**src/rtl/hash_arbiter_pkg.sv**
```systemverilog
// hash_arbiter_pkg
// Shared types and constants for the hash arbiter slice:
//   tuple_t        packed 5-tuple (src/dst IP, src/dst port, protocol)
//   l3_state_t     lookup3 working state {a, b, c}
//   HASH_LAT       hash core latency in cycles (fixed by the core)
//   HASH_ARB_ID_W  default requester ID width
//   rot32()        32-bit rotate-left helper
package hash_arbiter_pkg;

  localparam int HASH_LAT      = 8;
  localparam int HASH_ARB_ID_W = 3;

  // lookup3 initial value for a 13-byte key: 0xdeadbeef + 13.
  localparam logic [31:0] LOOKUP3_INIT = 32'hdeadbefc;

  typedef struct packed {
    logic [31:0] src_ip;
    logic [31:0] dst_ip;
    logic [15:0] src_port;
    logic [15:0] dst_port;
    logic [7:0]  proto;
  } tuple_t;

  typedef struct packed {
    logic [31:0] a;
    logic [31:0] b;
    logic [31:0] c;
  } l3_state_t;

  function automatic logic [31:0] rot32(input logic [31:0] x, input int unsigned k);
    return (x << k) | (x >> (32 - k));
  endfunction

endpackage

```
**src/rtl/hash_arbiter_rr.sv**
```systemverilog
// rr_arbiter
// Generic round-robin picker: first set bit of req searching from ptr upward,
// wrapping modulo NUM_REQ.
//   req           request vector
//   ptr           search start index (must be < NUM_REQ)
//   grant_onehot  one-hot grant, zero when no request
//   grant_idx     index of the granted requester
//   any           at least one request present
module rr_arbiter #(
  parameter int NUM_REQ = 4,
  parameter int ID_W    = 3
) (
  input  logic [NUM_REQ-1:0] req,
  input  logic [ID_W-1:0]    ptr,
  output logic [NUM_REQ-1:0] grant_onehot,
  output logic [ID_W-1:0]    grant_idx,
  output logic               any
);

  int idx;

  always_comb begin
    grant_onehot = '0;
    grant_idx    = '0;
    any          = 1'b0;
    idx          = 0;
    for (int off = 0; off < NUM_REQ; off++) begin
      idx = int'(ptr) + off;
      if (idx >= NUM_REQ) idx = idx - NUM_REQ;
      // Constant-index compare keeps the select width-exact.
      for (int i = 0; i < NUM_REQ; i++) begin
        if (i == idx && req[i] && !any) begin
          any             = 1'b1;
          grant_onehot[i] = 1'b1;
          grant_idx       = ID_W'(i);
        end
      end
    end
  end

endmodule

```
**src/rtl/hash_func.sv**
```systemverilog
// hash_func
// 8-stage lookup3-final tuple hash core.
//   clk            clock
//   stall          freezes every stage when high
//   tuple_in       5-tuple to hash
//   tuple_in_valid tuple_in carries a real request this cycle
//   initval        seed, consumed only when the tuple enters stage 0
//   hashed         hash result (lookup3 'c'), valid HASH_LAT cycles after issue
// The internal valid chain has no reset and only gates stage loads; results
// are qualified by the caller's own tag pipe.
module hash_func
  import hash_arbiter_pkg::*;
(
  input  logic        clk,
  input  logic        stall,
  input  tuple_t      tuple_in,
  input  logic        tuple_in_valid,
  input  logic [31:0] initval,
  output logic [31:0] hashed
);

  function automatic l3_state_t l3_load(input tuple_t t, input logic [31:0] seed);
    l3_state_t s;
    logic [31:0] init;
    init = LOOKUP3_INIT + seed;
    s.a  = init + t.src_ip + {24'h0, t.proto};
    s.b  = init + t.dst_ip;
    s.c  = init + {t.src_port, t.dst_port};
    return s;
  endfunction

  // One line of lookup3 final() per stage.
  function automatic l3_state_t l3_final_step(input int k, input l3_state_t s);
    l3_state_t r;
    r = s;
    case (k)
      1: r.c = (r.c ^ r.b) - rot32(r.b, 14);
      2: r.a = (r.a ^ r.c) - rot32(r.c, 11);
      3: r.b = (r.b ^ r.a) - rot32(r.a, 25);
      4: r.c = (r.c ^ r.b) - rot32(r.b, 16);
      5: r.a = (r.a ^ r.c) - rot32(r.c, 4);
      6: r.b = (r.b ^ r.a) - rot32(r.a, 14);
      7: r.c = (r.c ^ r.b) - rot32(r.b, 24);
      default: r = s;
    endcase
    return r;
  endfunction

  logic      vld_p [HASH_LAT-1];
  l3_state_t st_p  [HASH_LAT];

  // Stage 0: load with seed; stages 1..7: one final() step each
  always_ff @(posedge clk) begin
    if (!stall) begin
      vld_p[0] <= tuple_in_valid;
      if (tuple_in_valid) st_p[0] <= l3_load(tuple_in, initval);
      for (int k = 1; k < HASH_LAT - 1; k++) begin
        vld_p[k] <= vld_p[k-1];
      end
      for (int k = 1; k < HASH_LAT; k++) begin
        if (vld_p[k-1]) st_p[k] <= l3_final_step(k, st_p[k-1]);
      end
    end
  end

  assign hashed = st_p[HASH_LAT-1].c;

endmodule

```
**src/rtl/hash_arbiter.sv**
```systemverilog
// hash_arbiter
// Shares one HASH_LAT-stage tuple hash core among NUM_REQ requesters with
// round-robin grant, carrying the requester ID alongside each tuple.
//   clk, rst_n     clock, asynchronous active-low reset
//   req_valid      per-requester request valid
//   req_tuple      per-requester 5-tuple
//   req_ready      per-requester accept (one-hot or zero)
//   cfg_wr         load cfg_initval into the hash seed
//   cfg_initval    seed value
//   out_valid      result valid
//   out_hash       hash result
//   out_id         requester that issued the tuple
//   out_ready      consumer accepts result; low with out_valid stalls everything
// Optional (HASH_ARB_STATS_EN defined):
//   stats_clr      synchronously zero all counters
//   grant_cnt      per-requester saturating accepted-request count
//   stall_cnt      saturating stall-cycle count
module hash_arbiter
  import hash_arbiter_pkg::*;
#(
  parameter int NUM_REQ = 4,
  parameter int ID_W    = HASH_ARB_ID_W
) (
  input  logic                     clk,
  input  logic                     rst_n,
`ifdef HASH_ARB_STATS_EN
  input  logic                     stats_clr,
  output logic [NUM_REQ-1:0][31:0] grant_cnt,
  output logic [31:0]              stall_cnt,
`endif
  input  logic [NUM_REQ-1:0]       req_valid,
  input  tuple_t [NUM_REQ-1:0]     req_tuple,
  output logic [NUM_REQ-1:0]       req_ready,
  input  logic                     cfg_wr,
  input  logic [31:0]              cfg_initval,
  output logic                     out_valid,
  output logic [31:0]              out_hash,
  output logic [ID_W-1:0]          out_id,
  input  logic                     out_ready
);

  logic               stall;
  logic               issue;
  logic [ID_W-1:0]    rr_ptr;
  logic [31:0]        seed;
  logic [NUM_REQ-1:0] grant_onehot;
  logic [ID_W-1:0]    grant_idx;
  logic               grant_any;
  tuple_t             tuple_in;

  logic               tag_vld_p [HASH_LAT];
  logic [ID_W-1:0]    tag_id_p  [HASH_LAT];

  assign stall = out_valid & ~out_ready;

  rr_arbiter #(
    .NUM_REQ (NUM_REQ),
    .ID_W    (ID_W)
  ) u_rr (
    .req          (req_valid),
    .ptr          (rr_ptr),
    .grant_onehot (grant_onehot),
    .grant_idx    (grant_idx),
    .any          (grant_any)
  );

  // Gated by rst_n so no requester sees an accept while reset is held.
  assign req_ready = rst_n ? (grant_onehot & {NUM_REQ{~stall}}) : '0;
  assign issue     = grant_any & ~stall;

  always_comb begin
    tuple_in = '0;
    for (int i = 0; i < NUM_REQ; i++) begin
      if (grant_onehot[i]) tuple_in = req_tuple[i];
    end
  end

  always_ff @(posedge clk or negedge rst_n) begin
    if (!rst_n) begin
      rr_ptr <= '0;
      seed   <= 32'h0;
    end else begin
      if (issue) begin
        if (grant_idx == ID_W'(NUM_REQ - 1)) rr_ptr <= '0;
        else                                 rr_ptr <= grant_idx + 1'b1;
      end
      // The core samples seed at its input stage, so a same-cycle issue
      // still sees the old value.
      if (cfg_wr) seed <= cfg_initval;
    end
  end

  hash_func u_hash (
    .clk            (clk),
    .stall          (stall),
    .tuple_in       (tuple_in),
    .tuple_in_valid (issue),
    .initval        (seed),
    .hashed         (out_hash)
  );

  // Tag pipe p0..p7: mirrors the core stage-for-stage, reset-clean valids
  always_ff @(posedge clk or negedge rst_n) begin
    if (!rst_n) begin
      for (int i = 0; i < HASH_LAT; i++) begin
        tag_vld_p[i] <= 1'b0;
        tag_id_p[i]  <= '0;
      end
    end else if (!stall) begin
      tag_vld_p[0] <= issue;
      tag_id_p[0]  <= grant_idx;
      for (int i = 1; i < HASH_LAT; i++) begin
        tag_vld_p[i] <= tag_vld_p[i-1];
        tag_id_p[i]  <= tag_id_p[i-1];
      end
    end
  end

  assign out_valid = tag_vld_p[HASH_LAT-1];
  assign out_id    = tag_id_p[HASH_LAT-1];

`ifdef HASH_ARB_STATS_EN
  function automatic logic [31:0] sat_inc(input logic [31:0] v);
    return (v == 32'hffff_ffff) ? v : v + 32'd1;
  endfunction

  always_ff @(posedge clk or negedge rst_n) begin
    if (!rst_n) begin
      grant_cnt <= '0;
      stall_cnt <= '0;
    end else if (stats_clr) begin
      grant_cnt <= '0;
      stall_cnt <= '0;
    end else begin
      for (int i = 0; i < NUM_REQ; i++) begin
        if (issue && grant_onehot[i]) grant_cnt[i] <= sat_inc(grant_cnt[i]);
      end
      if (stall) stall_cnt <= sat_inc(stall_cnt);
    end
  end
`endif

endmodule

```
**config.mk**
```make
export PLATFORM = ihp-sg13g2
export DESIGN_NAME = hash_arbiter
export DESIGN_NICKNAME = d
export VERILOG_FILES = /design/src/rtl/hash_arbiter_pkg.sv /design/src/rtl/hash_arbiter_rr.sv /design/src/rtl/hash_func.sv /design/src/rtl/hash_arbiter.sv
export SDC_FILE = /design/constraint.sdc
export NUM_CORES = 2
export LEC_CHECK = 0
export BUFFER_PORTS_ARGS = -buffer_cell sg13g2_buf_2
export CORE_AREA = 18 18 497 500
export CTS_CLUSTER_DIAMETER = 200
export DETAILED_ROUTE_END_ITERATION = 10
export DIE_AREA = 0 0 515 518
export SLEW_MARGIN = 20
export SYNTH_ARGS = -nofsm -noshare
export SYNTH_HDL_FRONTEND = slang
export SYNTH_SLANG_ARGS = --single-unit
```
**constraint.sdc**
```tcl
create_clock -name clk -period 5.85 [get_ports clk]
set_input_delay 0 -clock clk [delete_from_list [all_inputs] [get_ports clk]]
set_output_delay 0 -clock clk [all_outputs]
set_load 0.005 [all_outputs]
```
**ihp-sg13g2_excerpts/config.mk**
```make
# Excerpt of ihp-sg13g2/config.mk
# A value set with ?= is a default, which the design's own settings replace.
export DONT_USE_CELLS += \
sg13g2_lgcp_1 \
sg13g2_sighold \
sg13g2_slgcp_1 \
sg13g2_dfrbp_2
export MIN_ROUTING_LAYER    ?= Metal2
export MAX_ROUTING_LAYER    ?= Metal5
```
**ihp-sg13g2_excerpts/tech.lef**
```lef
# Excerpt of ihp-sg13g2/lef/sg13g2_tech.lef
LAYER Metal1
  TYPE ROUTING ;
  DIRECTION HORIZONTAL ;
  PITCH 0.42 ;
  WIDTH 0.16 ;
END Metal1
LAYER Metal2
  TYPE ROUTING ;
  DIRECTION VERTICAL ;
  PITCH 0.48 ;
  WIDTH 0.20 ;
END Metal2
LAYER Metal3
  TYPE ROUTING ;
  DIRECTION HORIZONTAL ;
  PITCH 0.42 ;
  WIDTH 0.20 ;
END Metal3
LAYER Metal4
  TYPE ROUTING ;
  DIRECTION VERTICAL ;
  PITCH 0.48 ;
  WIDTH 0.20 ;
END Metal4
LAYER Metal5
  TYPE ROUTING ;
  DIRECTION HORIZONTAL ;
  PITCH 0.42 ;
  WIDTH 0.20 ;
END Metal5
# Excerpt of ihp-sg13g2/lef/sg13g2_stdcell.lef
SITE CoreSite
  CLASS CORE ;
  SIZE 0.48 BY 3.78 ;
END CoreSite
```
**ihp-sg13g2_excerpts/setRC.tcl**
```tcl
# Excerpt of ihp-sg13g2/setRC.tcl
# Resistance in kohm and capacitance in pF, per um of wire. Final timing uses extracted values instead.
set_layer_rc -layer Metal2 -resistance 2.53519E-03 -capacitance 1.69121E-04
set_layer_rc -layer Metal3 -resistance 1.54329E-03 -capacitance 1.82832E-04
set_layer_rc -layer Metal4 -resistance 6.31424E-04 -capacitance 1.66454E-04
set_layer_rc -layer Metal5 -resistance 6.84051E-04 -capacitance 8.57431E-05
set_wire_rc -signal -resistance 2.07259E-03 -capacitance 1.73072E-04
set_wire_rc -clock -resistance 2.48603E-03 -capacitance 1.44812E-04
```
**ihp-sg13g2_excerpts/cells.lib**
```liberty
/* Parts of the Liberty data used for synthesis and timing (excerpt, values as in the source).
   Cells: for some kinds of gate, the type with the most total area after synthesis. It also covers
   part of the worst setup path after layout. Delay tables are given for some arcs of that path, cut
   to the rows and columns near its slews and loads. Where several tables fit an arc's edges, the
   slowest sets its delay; tables that set no delay on this path are left out. Everything else is
   left out. */
/* ihp-sg13g2/lib/sg13g2_stdcell_typ_1p20V_25C.lib */
library (sg13g2_stdcell_typ_1p20V_25C) {
  delay_model : table_lookup;
  capacitive_load_unit (1,pf);
  leakage_power_unit : "1pW";
  time_unit : "1ns";
  voltage_unit : "1V";
  nom_temperature : 25;
  nom_voltage : 1.2;
  operating_conditions (sg13g2_stdcell_typ_1p20V_25C) {
    process : 1;
    temperature : 25;
    voltage : 1.2;
  }
  lu_table_template (TIMING_DELAY_7x7ds1) {
    variable_1 : input_net_transition;
    variable_2 : total_output_net_capacitance;
  }
  cell (sg13g2_a21oi_2) {
    area : 14.5152;
    pin (Y) {
      direction : "output";
      function : "!((A1*A2)+B1)";
      max_capacitance : 0.6;
      timing () {
        related_pin : "A1";
        timing_sense : negative_unate;
        timing_type : combinational;
        cell_rise (TIMING_DELAY_7x7ds1) {
          index_1 ("0.0186, 0.0966");
          index_2 ("0.001, 0.0468");
          values ( \
            "0.0426892, 0.17852", \
            "0.0672979, 0.210893" \
          );
        }
      }
    }
    pin (A1) {
      direction : "input";
      capacitance : 0.00581304;
    }
    pin (A2) {
      direction : "input";
      capacitance : 0.00608028;
    }
    pin (B1) {
      direction : "input";
      capacitance : 0.00564011;
    }
  }
  cell (sg13g2_dfrbpq_1) {
    area : 48.9888;
    cell_leakage_power : 510.516;
    pin (Q) {
      direction : "output";
      function : "IQ";
      max_capacitance : 0.3;
      timing () {
        related_pin : "CLK";
        timing_sense : non_unate;
        timing_type : rising_edge;
        cell_rise (TIMING_DELAY_7x7ds1) {
          index_1 ("0.0186, 0.0966, 0.174");
          index_2 ("0.001, 0.0234");
          values ( \
            "0.156312, 0.221556", \
            "0.193883, 0.259702", \
            "0.219552, 0.28525" \
          );
        }
      }
    }
    pin (CLK) {
      direction : "input";
      capacitance : 0.00276968;
    }
    pin (D) {
      direction : "input";
      capacitance : 0.00141962;
    }
    pin (RESET_B) {
      direction : "input";
      capacitance : 0.00508666;
    }
    ff (IQ,IQN) {
      clear : "RESET_B'";
      clocked_on : "CLK";
      next_state : "D";
    }
  }
  cell (sg13g2_mux2_1) {
    area : 18.144;
    cell_leakage_power : 246.339;
    pin (X) {
      direction : "output";
      function : "(!S*A0)+(S*A1)";
      max_capacitance : 0.3;
    }
    pin (A0) {
      direction : "input";
      capacitance : 0.00278055;
    }
    pin (A1) {
      direction : "input";
      capacitance : 0.00288461;
    }
    pin (S) {
      direction : "input";
      capacitance : 0.00505031;
    }
  }
  cell (sg13g2_nand2_1) {
    area : 7.2576;
    cell_leakage_power : 81.2456;
    pin (Y) {
      direction : "output";
      function : "!(A*B)";
      max_capacitance : 0.3;
    }
    pin (A) {
      direction : "input";
      capacitance : 0.00288593;
    }
    pin (B) {
      direction : "input";
      capacitance : 0.00297812;
    }
  }
  cell (sg13g2_nand3_1) {
    area : 9.072;
    pin (Y) {
      direction : "output";
      function : "!(A*B*C)";
      max_capacitance : 0.3;
      timing () {
        related_pin : "A";
        timing_sense : negative_unate;
        timing_type : combinational;
        cell_fall (TIMING_DELAY_7x7ds1) {
          index_1 ("0.0186, 0.0966");
          index_2 ("0.001, 0.0234");
          values ( \
            "0.0439296, 0.180243", \
            "0.0694206, 0.217081" \
          );
        }
      }
    }
    pin (A) {
      direction : "input";
      capacitance : 0.00287977;
    }
    pin (B) {
      direction : "input";
      capacitance : 0.00300949;
    }
    pin (C) {
      direction : "input";
      capacitance : 0.00297917;
    }
  }
  cell (sg13g2_nor3_1) {
    area : 9.072;
    pin (Y) {
      direction : "output";
      function : "!(A+B+C)";
      max_capacitance : 0.3;
      timing () {
        related_pin : "C";
        timing_sense : negative_unate;
        timing_type : combinational;
        cell_rise (TIMING_DELAY_7x7ds1) {
          index_1 ("0.174, 0.3294, 0.6408");
          index_2 ("0.001, 0.0234");
          values ( \
            "0.0963977, 0.315647", \
            "0.11943, 0.375461", \
            "0.152682, 0.473243" \
          );
        }
      }
    }
    pin (A) {
      direction : "input";
      capacitance : 0.00301098;
    }
    pin (B) {
      direction : "input";
      capacitance : 0.00302226;
    }
    pin (C) {
      direction : "input";
      capacitance : 0.00289876;
    }
  }
  cell (sg13g2_o21ai_1) {
    area : 9.072;
    cell_leakage_power : 126.64;
    pin (Y) {
      direction : "output";
      function : "!((A1+A2)*B1)";
      max_capacitance : 0.3;
      timing () {
        related_pin : "A2";
        timing_sense : negative_unate;
        timing_type : combinational;
        cell_rise (TIMING_DELAY_7x7ds1) {
          index_1 ("0.0186, 0.0966, 0.174");
          index_2 ("0.001, 0.0234");
          values ( \
            "0.0584838, 0.216364", \
            "0.0878974, 0.251992", \
            "0.108542, 0.286795" \
          );
        }
      }
    }
    pin (A1) {
      direction : "input";
      capacitance : 0.00337155;
    }
    pin (A2) {
      direction : "input";
      capacitance : 0.0033406;
    }
    pin (B1) {
      direction : "input";
      capacitance : 0.00320963;
    }
  }
  cell (sg13g2_xnor2_1) {
    area : 14.5152;
    cell_leakage_power : 194.767;
    pin (Y) {
      direction : "output";
      function : "!(A^B)";
      max_capacitance : 0.3;
      timing () {
        related_pin : "B";
        timing_sense : positive_unate;
        timing_type : combinational;
        when : "A";
        cell_fall (TIMING_DELAY_7x7ds1) {
          index_1 ("0.0186, 0.0966");
          index_2 ("0.001, 0.0234");
          values ( \
            "0.0719399, 0.16319", \
            "0.103958, 0.197621" \
          );
        }
      }
    }
    pin (A) {
      direction : "input";
      capacitance : 0.00562179;
    }
    pin (B) {
      direction : "input";
      capacitance : 0.00508831;
    }
  }
}
```
Word-level counts from Yosys, hierarchy flattened
Memory sizes are Yosys's and may differ from the RTL's.
Cells that the tools add are included.
Storage, ports and cells
  flip-flop bits (word level): 67
  logic and storage cells: 207
  memory bits (writable): 775
  memories kept: 2
Operators by class
  bitwise gates (word level): 19
  reductions and logical operators: 50
  $lt $le $gt $ge: 4
  add/sub/neg operators: 20
  eq/ne operators: 13
  muxes and demuxes: 81
Memory list
  u_hash.st_p: words 8, width 96, read ports 8, clocked after Yosys merged registers in 0, wr ports 8, line hash_func.sv:50  | l3_state_t st_p [HASH_LAT];
  u_hash.vld_p: words 7, width 1, read ports 7, clocked after Yosys merged registers in 0, wr ports 7, line hash_func.sv:49  | logic vld_p [HASH_LAT-1];
Operators with widths (count)
  $mux W104: 4
  $eq A3 B32 Y1 const A: 8
  $sub A32 B32 Y32: 7
  $xor A32 B32 Y32: 7
  $eq A2 B32 Y1 const A: 4
  $logic_not A32 Y1: 4
  $mux W32: 4
  $add A32 B32 Y32: 3
  $ge A32 B4 Y1 const B: 3
  $sub A32 B4 Y32 const B: 3
  $or A32 B14 Y32: 2
  $mux W1: 57
  $add A32 B32 Y32 const A: 1
  $add A32 B8 Y32: 1
  $or A32 B11 Y32: 1
  $or A32 B16 Y32: 1
  $or A32 B24 Y32: 1
  $or A32 B25 Y32: 1
  $or A32 B4 Y32: 1
  $logic_and A1 B1 Y1: 31
  $mux W2: 14
  $logic_not A1 Y1: 15
  $add A3 B2 Y4 const B: 2
  $add A3 B1 Y4 const B: 1
  other kinds (9): 11

Logic depth before layout (Yosys ltp)
  depth in word-level cells: 54
  depth in mapped cells: 34

Hierarchy
From an unflattened synthesis, not the netlist that was laid out.
Second synthesis, totals
  cells, all modules: 6269
  area, all modules: 94333.5 µm²
By module, submodules not included
  hash_func: area an instance 83211.5 µm², instances 1, cells an instance 5467
  hash_arbiter: area an instance 10592.2 µm², instances 1, cells an instance 745
  rr_arbiter: area an instance 529.8 µm², instances 1, cells an instance 57

Least setup slack after synthesis
OpenSTA, ideal clock, no wires.
  path type: register to register
  start point: register rr_ptr[1]
  end point: memory u_hash.st_p[0][95] in the netlist's numbering
  path slack: 2.439 ns
  arrival: 3.290 ns
  setup time: 0.121 ns
  clock period less this slack: 3.411 ns
  cell stages (with the launch flop): 31
  data required time: 5.729 ns
  buffers on the path: 8
  cell sequence: dfrbpq_1 > buf_8 > o21ai_1 > buf_4 > and3_1 > a21o_1 > buf_8 > buf_8 > a221oi_1 > buf_2 > a21oi_1 > o21ai_1 > nand3_1 > a21oi_1 > o21ai_1 > buf_2 > or3_1 > a22oi_1 > nand4_1 > a21o_2 > buf_8 > a221oi_1 > or4_1 > nand3b_1 > buf_8 > a22oi_1 > o21ai_1 > nand2_2 > a221oi_1 > or4_1 > nand4_1
RTL lines
  start, declared: line hash_arbiter.sv:44  | logic [ID_W-1:0] rr_ptr;
  start signal, assigned: line hash_arbiter.sv:85  | else rr_ptr <= grant_idx + 1'b1;
  end, declared: line hash_func.sv:50

Use of the excerpt's cells after synthesis
Cells by type
  dfrbpq_1: count 737, area of all instances 36104.7 µm²
  xnor2_1: count 736, area of all instances 10683.2 µm²
  mux2_1: count 383, area of all instances 6949.2 µm²
  o21ai_1: count 644, area of all instances 5842.4 µm²
  nand2_1: count 791, area of all instances 5740.8 µm²
  nand3_1: count 147, area of all instances 1333.6 µm²
  nor3_1: count 79, area of all instances 716.7 µm²
  a21oi_2: count 11, area of all instances 159.7 µm²
  types not in the excerpt (31): count 2468, area of all instances 23524.2 µm²
  total: count 5996, area of all instances 91054.3 µm²

Worst setup path after layout, arc by arc
With extracted wires. A load is pins plus wire; the timer also models wire resistance, so a delay can differ from the table's value at that load.
Start of the path
  path type: register to register
  launch clock arrival: 0.3535 ns
Arcs
  dfrbpq_1: pins CLK->Q, edges rise->rise, wire delay to the input 0.0000 ns, slew at the input 0.0242 ns, fanout 3, load capacitance 0.0135 pF, cell delay 0.1953 ns, arrival at the output 0.5488 ns
  buf_1: pins A->X, edges rise->rise, wire delay to the input 0.0001 ns, slew at the input 0.0634 ns, fanout 8, load capacitance 0.0327 pF, cell delay 0.1606 ns, arrival at the output 0.7095 ns
  nand2b_1: pins B->Y, edges rise->fall, wire delay to the input 0.0002 ns, slew at the input 0.1389 ns, fanout 7, load capacitance 0.0290 pF, cell delay 0.2085 ns, arrival at the output 0.9182 ns
  a21o_1: pins A2->X, edges fall->fall, wire delay to the input 0.0002 ns, slew at the input 0.1807 ns, fanout 1, load capacitance 0.0092 pF, cell delay 0.1793 ns, arrival at the output 1.0977 ns
  a21oi_2: pins A1->Y, edges fall->rise, wire delay to the input 0.0001 ns, slew at the input 0.0461 ns, fanout 5, load capacitance 0.0296 pF, cell delay 0.1376 ns, arrival at the output 1.2353 ns
  buf_1: pins A->X, edges rise->rise, wire delay to the input 0.0008 ns, slew at the input 0.1456 ns, fanout 6, load capacitance 0.0251 pF, cell delay 0.1674 ns, arrival at the output 1.4036 ns
  buf_1: pins A->X, edges rise->rise, wire delay to the input 0.0003 ns, slew at the input 0.1089 ns, fanout 8, load capacitance 0.0361 pF, cell delay 0.1877 ns, arrival at the output 1.5916 ns
  buf_1: pins A->X, edges rise->rise, wire delay to the input 0.0008 ns, slew at the input 0.1526 ns, fanout 7, load capacitance 0.0389 pF, cell delay 0.2074 ns, arrival at the output 1.7998 ns
  buf_1: pins A->X, edges rise->rise, wire delay to the input 0.0016 ns, slew at the input 0.1641 ns, fanout 8, load capacitance 0.0459 pF, cell delay 0.2295 ns, arrival at the output 2.0310 ns
  buf_1: pins A->X, edges rise->rise, wire delay to the input 0.0020 ns, slew at the input 0.1921 ns, fanout 8, load capacitance 0.0353 pF, cell delay 0.2075 ns, arrival at the output 2.2405 ns
  buf_1: pins A->X, edges rise->rise, wire delay to the input 0.0005 ns, slew at the input 0.1499 ns, fanout 6, load capacitance 0.0251 pF, cell delay 0.1685 ns, arrival at the output 2.4095 ns
  buf_1: pins A->X, edges rise->rise, wire delay to the input 0.0005 ns, slew at the input 0.1089 ns, fanout 8, load capacitance 0.0303 pF, cell delay 0.1717 ns, arrival at the output 2.5816 ns
  [... 7 more ...]
  o21ai_1: pins A1->Y, edges fall->rise, wire delay to the input 0.0000 ns, slew at the input 0.0825 ns, fanout 3, load capacitance 0.0249 pF, cell delay 0.2600 ns, arrival at the output 3.7155 ns
  a22oi_1: pins A1->Y, edges rise->fall, wire delay to the input 0.0008 ns, slew at the input 0.2702 ns, fanout 3, load capacitance 0.0239 pF, cell delay 0.2581 ns, arrival at the output 3.9745 ns
  o21ai_1: pins A1->Y, edges fall->rise, wire delay to the input 0.0007 ns, slew at the input 0.1945 ns, fanout 2, load capacitance 0.0076 pF, cell delay 0.1681 ns, arrival at the output 4.1432 ns
  a221oi_1: pins B1->Y, edges rise->fall, wire delay to the input 0.0001 ns, slew at the input 0.1212 ns, fanout 3, load capacitance 0.0127 pF, cell delay 0.1418 ns, arrival at the output 4.2851 ns
  nor3_1: pins C->Y, edges fall->rise, wire delay to the input 0.0002 ns, slew at the input 0.1761 ns, fanout 3, load capacitance 0.0132 pF, cell delay 0.2162 ns, arrival at the output 4.5014 ns
  a221oi_1: pins A2->Y, edges rise->fall, wire delay to the input 0.0001 ns, slew at the input 0.2098 ns, fanout 2, load capacitance 0.0084 pF, cell delay 0.1594 ns, arrival at the output 4.6609 ns
  a22oi_1: pins A1->Y, edges fall->rise, wire delay to the input 0.0001 ns, slew at the input 0.1163 ns, fanout 1, load capacitance 0.0074 pF, cell delay 0.1259 ns, arrival at the output 4.7869 ns
  nor2_2: pins A->Y, edges rise->fall, wire delay to the input 0.0001 ns, slew at the input 0.1012 ns, fanout 3, load capacitance 0.0158 pF, cell delay 0.0786 ns, arrival at the output 4.8656 ns
  o21ai_1: pins A2->Y, edges fall->rise, wire delay to the input 0.0002 ns, slew at the input 0.0551 ns, fanout 1, load capacitance 0.0035 pF, cell delay 0.0900 ns, arrival at the output 4.9558 ns
  nand3_1: pins A->Y, edges rise->fall, wire delay to the input 0.0000 ns, slew at the input 0.0746 ns, fanout 1, load capacitance 0.0058 pF, cell delay 0.0928 ns, arrival at the output 5.0487 ns
  xnor2_1: pins B->Y, edges fall->fall, wire delay to the input 0.0000 ns, slew at the input 0.0773 ns, fanout 1, load capacitance 0.0039 pF, cell delay 0.1080 ns, arrival at the output 5.1567 ns
  o21ai_1: pins A2->Y, edges fall->rise, wire delay to the input 0.0000 ns, slew at the input 0.0532 ns, fanout 1, load capacitance 0.0017 pF, cell delay 0.0766 ns, arrival at the output 5.2333 ns
End of the path
  arrival: 5.2333 ns
  data required time: 6.0834 ns
  path slack: 0.8501 ns

==> results.txt <==
run status = finished with violations
failing checks = fanout limit
DR WL/cell = 28.2 um
Setup violations, final = 0
Synthesis Warnings = 1
sequential fraction of the synthesis area = 39.7%
Worst setup EP type = register
Metal4 usage = 0.531%
Global Route Usage Sum = 9.26%
later-pin clock latency in the skew report = 0.37 ns
Synth top area share = 39.7%
Unique masters post-synth = 39
Starting Density = 39.6%
CTS root buf = buf_16
Max stage delay on crit path = 0.26 ns
worst hold path class = in2reg
final WL = 196000 um
1st-pass router iterations = 5
Final Hold Fails = 0
initial antenna violation count = 0
share of post-route cells with drive strength above 1 = 9.32%
first-pass GRT wire length = 291000 um
via count = 41424
Syn Inst Count = 5996
CP Max Fanout = 8
largest net degree at the start of global routing = 17
Top Usage Layer GRT = Metal2
GR Layer Usage Metal2 = 22.9%
slew of the pin with the lowest slew margin = 0.643 ns
startpoint types = register
# H-tree levels = 4
Reg clk slew, reported paths = 0.03 ns
hold path startpoint = cfg_wr
Post-Syn Area per Cell = 15.2 um^2
Die H = 518 um
cts bufs inserted = 110
Bufs on Longest Clock Path = 3
WHS Path Cells = 4
Slew HR = 74.4%
Slew Viols, Final = 0
Worst EP required = 6.08 ns
Synth area leader = dfrbpq_1
die area = 0.267 mm^2
main area contributors after synthesis = dfrbpq_1 (40%), xnor2_1 (12%), mux2_1 (7.6%), o21ai_1 (6.4%), nand2_1 (6.3%)
most numerous cell in the Yosys netlist = nand2_1
synthesized area = 0.0911 mm^2
DR iter-0 viols = 2549
crit share post-route = 85.5%
port bufs = 494
RSZ-0062 raised after global routing = no
Critical R2R Capture = u_hash.st_p[0][63]
CTS tree = done
Hold Buf Count CTS = 61
gr ovfl total = 0
internal reg-to-reg setup slack = 0.85 ns
Die W = 515 um
Worst Skew = 0.0207 ns
WP data arrival = 5.23 ns
synthesis-stage register bit count = 737
Setup TNS = 0 ns
residual DRC count = 0
Area growth syn-to-layout = 12.9%
cell mode on critical path = buf_1
Max Clk Rate = 200 MHz
I/O pins = 496
Final HPWL DP = 163000 um
PostCTS Resize Cnt = 0
max-fanout violation count = 1
min cycle time layout = 5.00 ns
Critical-path top delay cell = o21ai_1
clk sink count = 737
WHS Endpoint = seed[20]
Final #Nets = 7384
critical path class = reg2reg
R2R cell count = 30
Main synth FF type = dfrbpq_1
Maximum Capacitance Violations = 0
Vias/cell = 5.98
number of cell rows = 127
worst r2r src = rr_ptr[0]
vias in the first global route = 41154
Fill cells = 13768
Metal3 global-route usage = 14.5%
Setup Buffers After CTS = 0
Synth top cells by count = nand2_1 (791), dfrbpq_1 (737), xnor2_1 (736)
antenna cells = 0
RD Place Congestion = 0.616
tap cells = 0
ANT nets after route = 0
core area = 0.230 mm^2
## registers in the layout, summed over array words and instances, names as in the netlist
name and flops:
u_hash.st_p 672, tag_id_p 14, rr_ptr 2, u_hash.vld_p 7, out_valid 1, tag_vld_p 7, seed 32, out_id 2
## stage by stage
step                hold slack, ns  worst slack, ns  cell area (um^2)  cells  util, %
detailed placement           0.168            0.873             96600   6755     42.1
floorplan                   0.0622             2.44             96000   6674        -
global placement             0.166             1.03             96600   6755     42.1
global route                0.0199            0.293            103000   6931     44.7
finish                      0.0823            0.850            103000   6931     44.7
CTS                        0.00435            0.884            103000   6931     44.7
## worst max-delay path by stage
stage,startpoint,endpoint
2_1_floorplan,rr_ptr[1],u_hash.st_p[0][95]
3_3_place_gp,req_valid[2],u_hash.st_p[0][95]
3_5_place_dp,req_valid[3],u_hash.st_p[0][95]
4_1_cts,rr_ptr[0],u_hash.st_p[0][27]
5_1_grt,rr_ptr[0],u_hash.st_p[0][95]
6_report,rr_ptr[0],u_hash.st_p[0][63]
## area by class of cell
type                       instances  area, um^2  area share, %
clock inverter                     1        5.44        0.00529
sequential                       737       36100           35.1
inverter                         187        1020          0.990
tie                              680        4940           4.80
timing repair buffer             846        7600           7.39
multi-input combinational       4366       48000           46.7
clock buffer                     114        5170           5.03
## routing by layer
layer   part of all wire (%)  routed length, um
Metal2                    52             102000
Metal3                    43              84000
Metal4                   4.7               9270
Metal5                 0.038                 75
## worst max-delay path: cells and delay by family, from the launching register on
| family | cells | cell delay [ns] |
|---|---|---|
| AND/OR/NAND/NOR | 4 | 0.60 |
| XOR/XNOR | 1 | 0.11 |
| buffers and inverters | 8 | 1.51 |
| flip-flops | 1 | 0.20 |
| AO/OA/AOI/OAI | 17 | 2.47 |
## placed cells by master, fill, tap and decap left out, types with 90 or more instances in the layout
cell      count
mux2_1      383
nand3_1     147
buf_16      114
o21ai_1     644
dfrbpq_1    737
nand2_1     791
buf_1       288
inv_1       188
buf_2       497
a21o_1       90
a22oi_1     131
a221oi_1    116
xor2_1      168
tiehi       679
a21oi_1     247
and2_1      141
nor2_1      311
xnor2_1     736
## logic make-up (layout without fill, tap and decap cells)
kind of cell              after synthesis  count (layout)  synth area share (%)
muxes                                 383             383                  7.63
DFF                                   737             737                  39.7
xor gates and xnor gates              904             904                  14.4
and+or+nand+nor                      1839            1839                  16.9
buffers and inverters                 891            1148                  7.65
other                                   2             680                0.0159
AOI/OAI and AO/OA                    1240            1240                  13.7
Power is not shown: default switching activity piles up to over one toggle a cycle in this logic, so the estimate is an artifact.
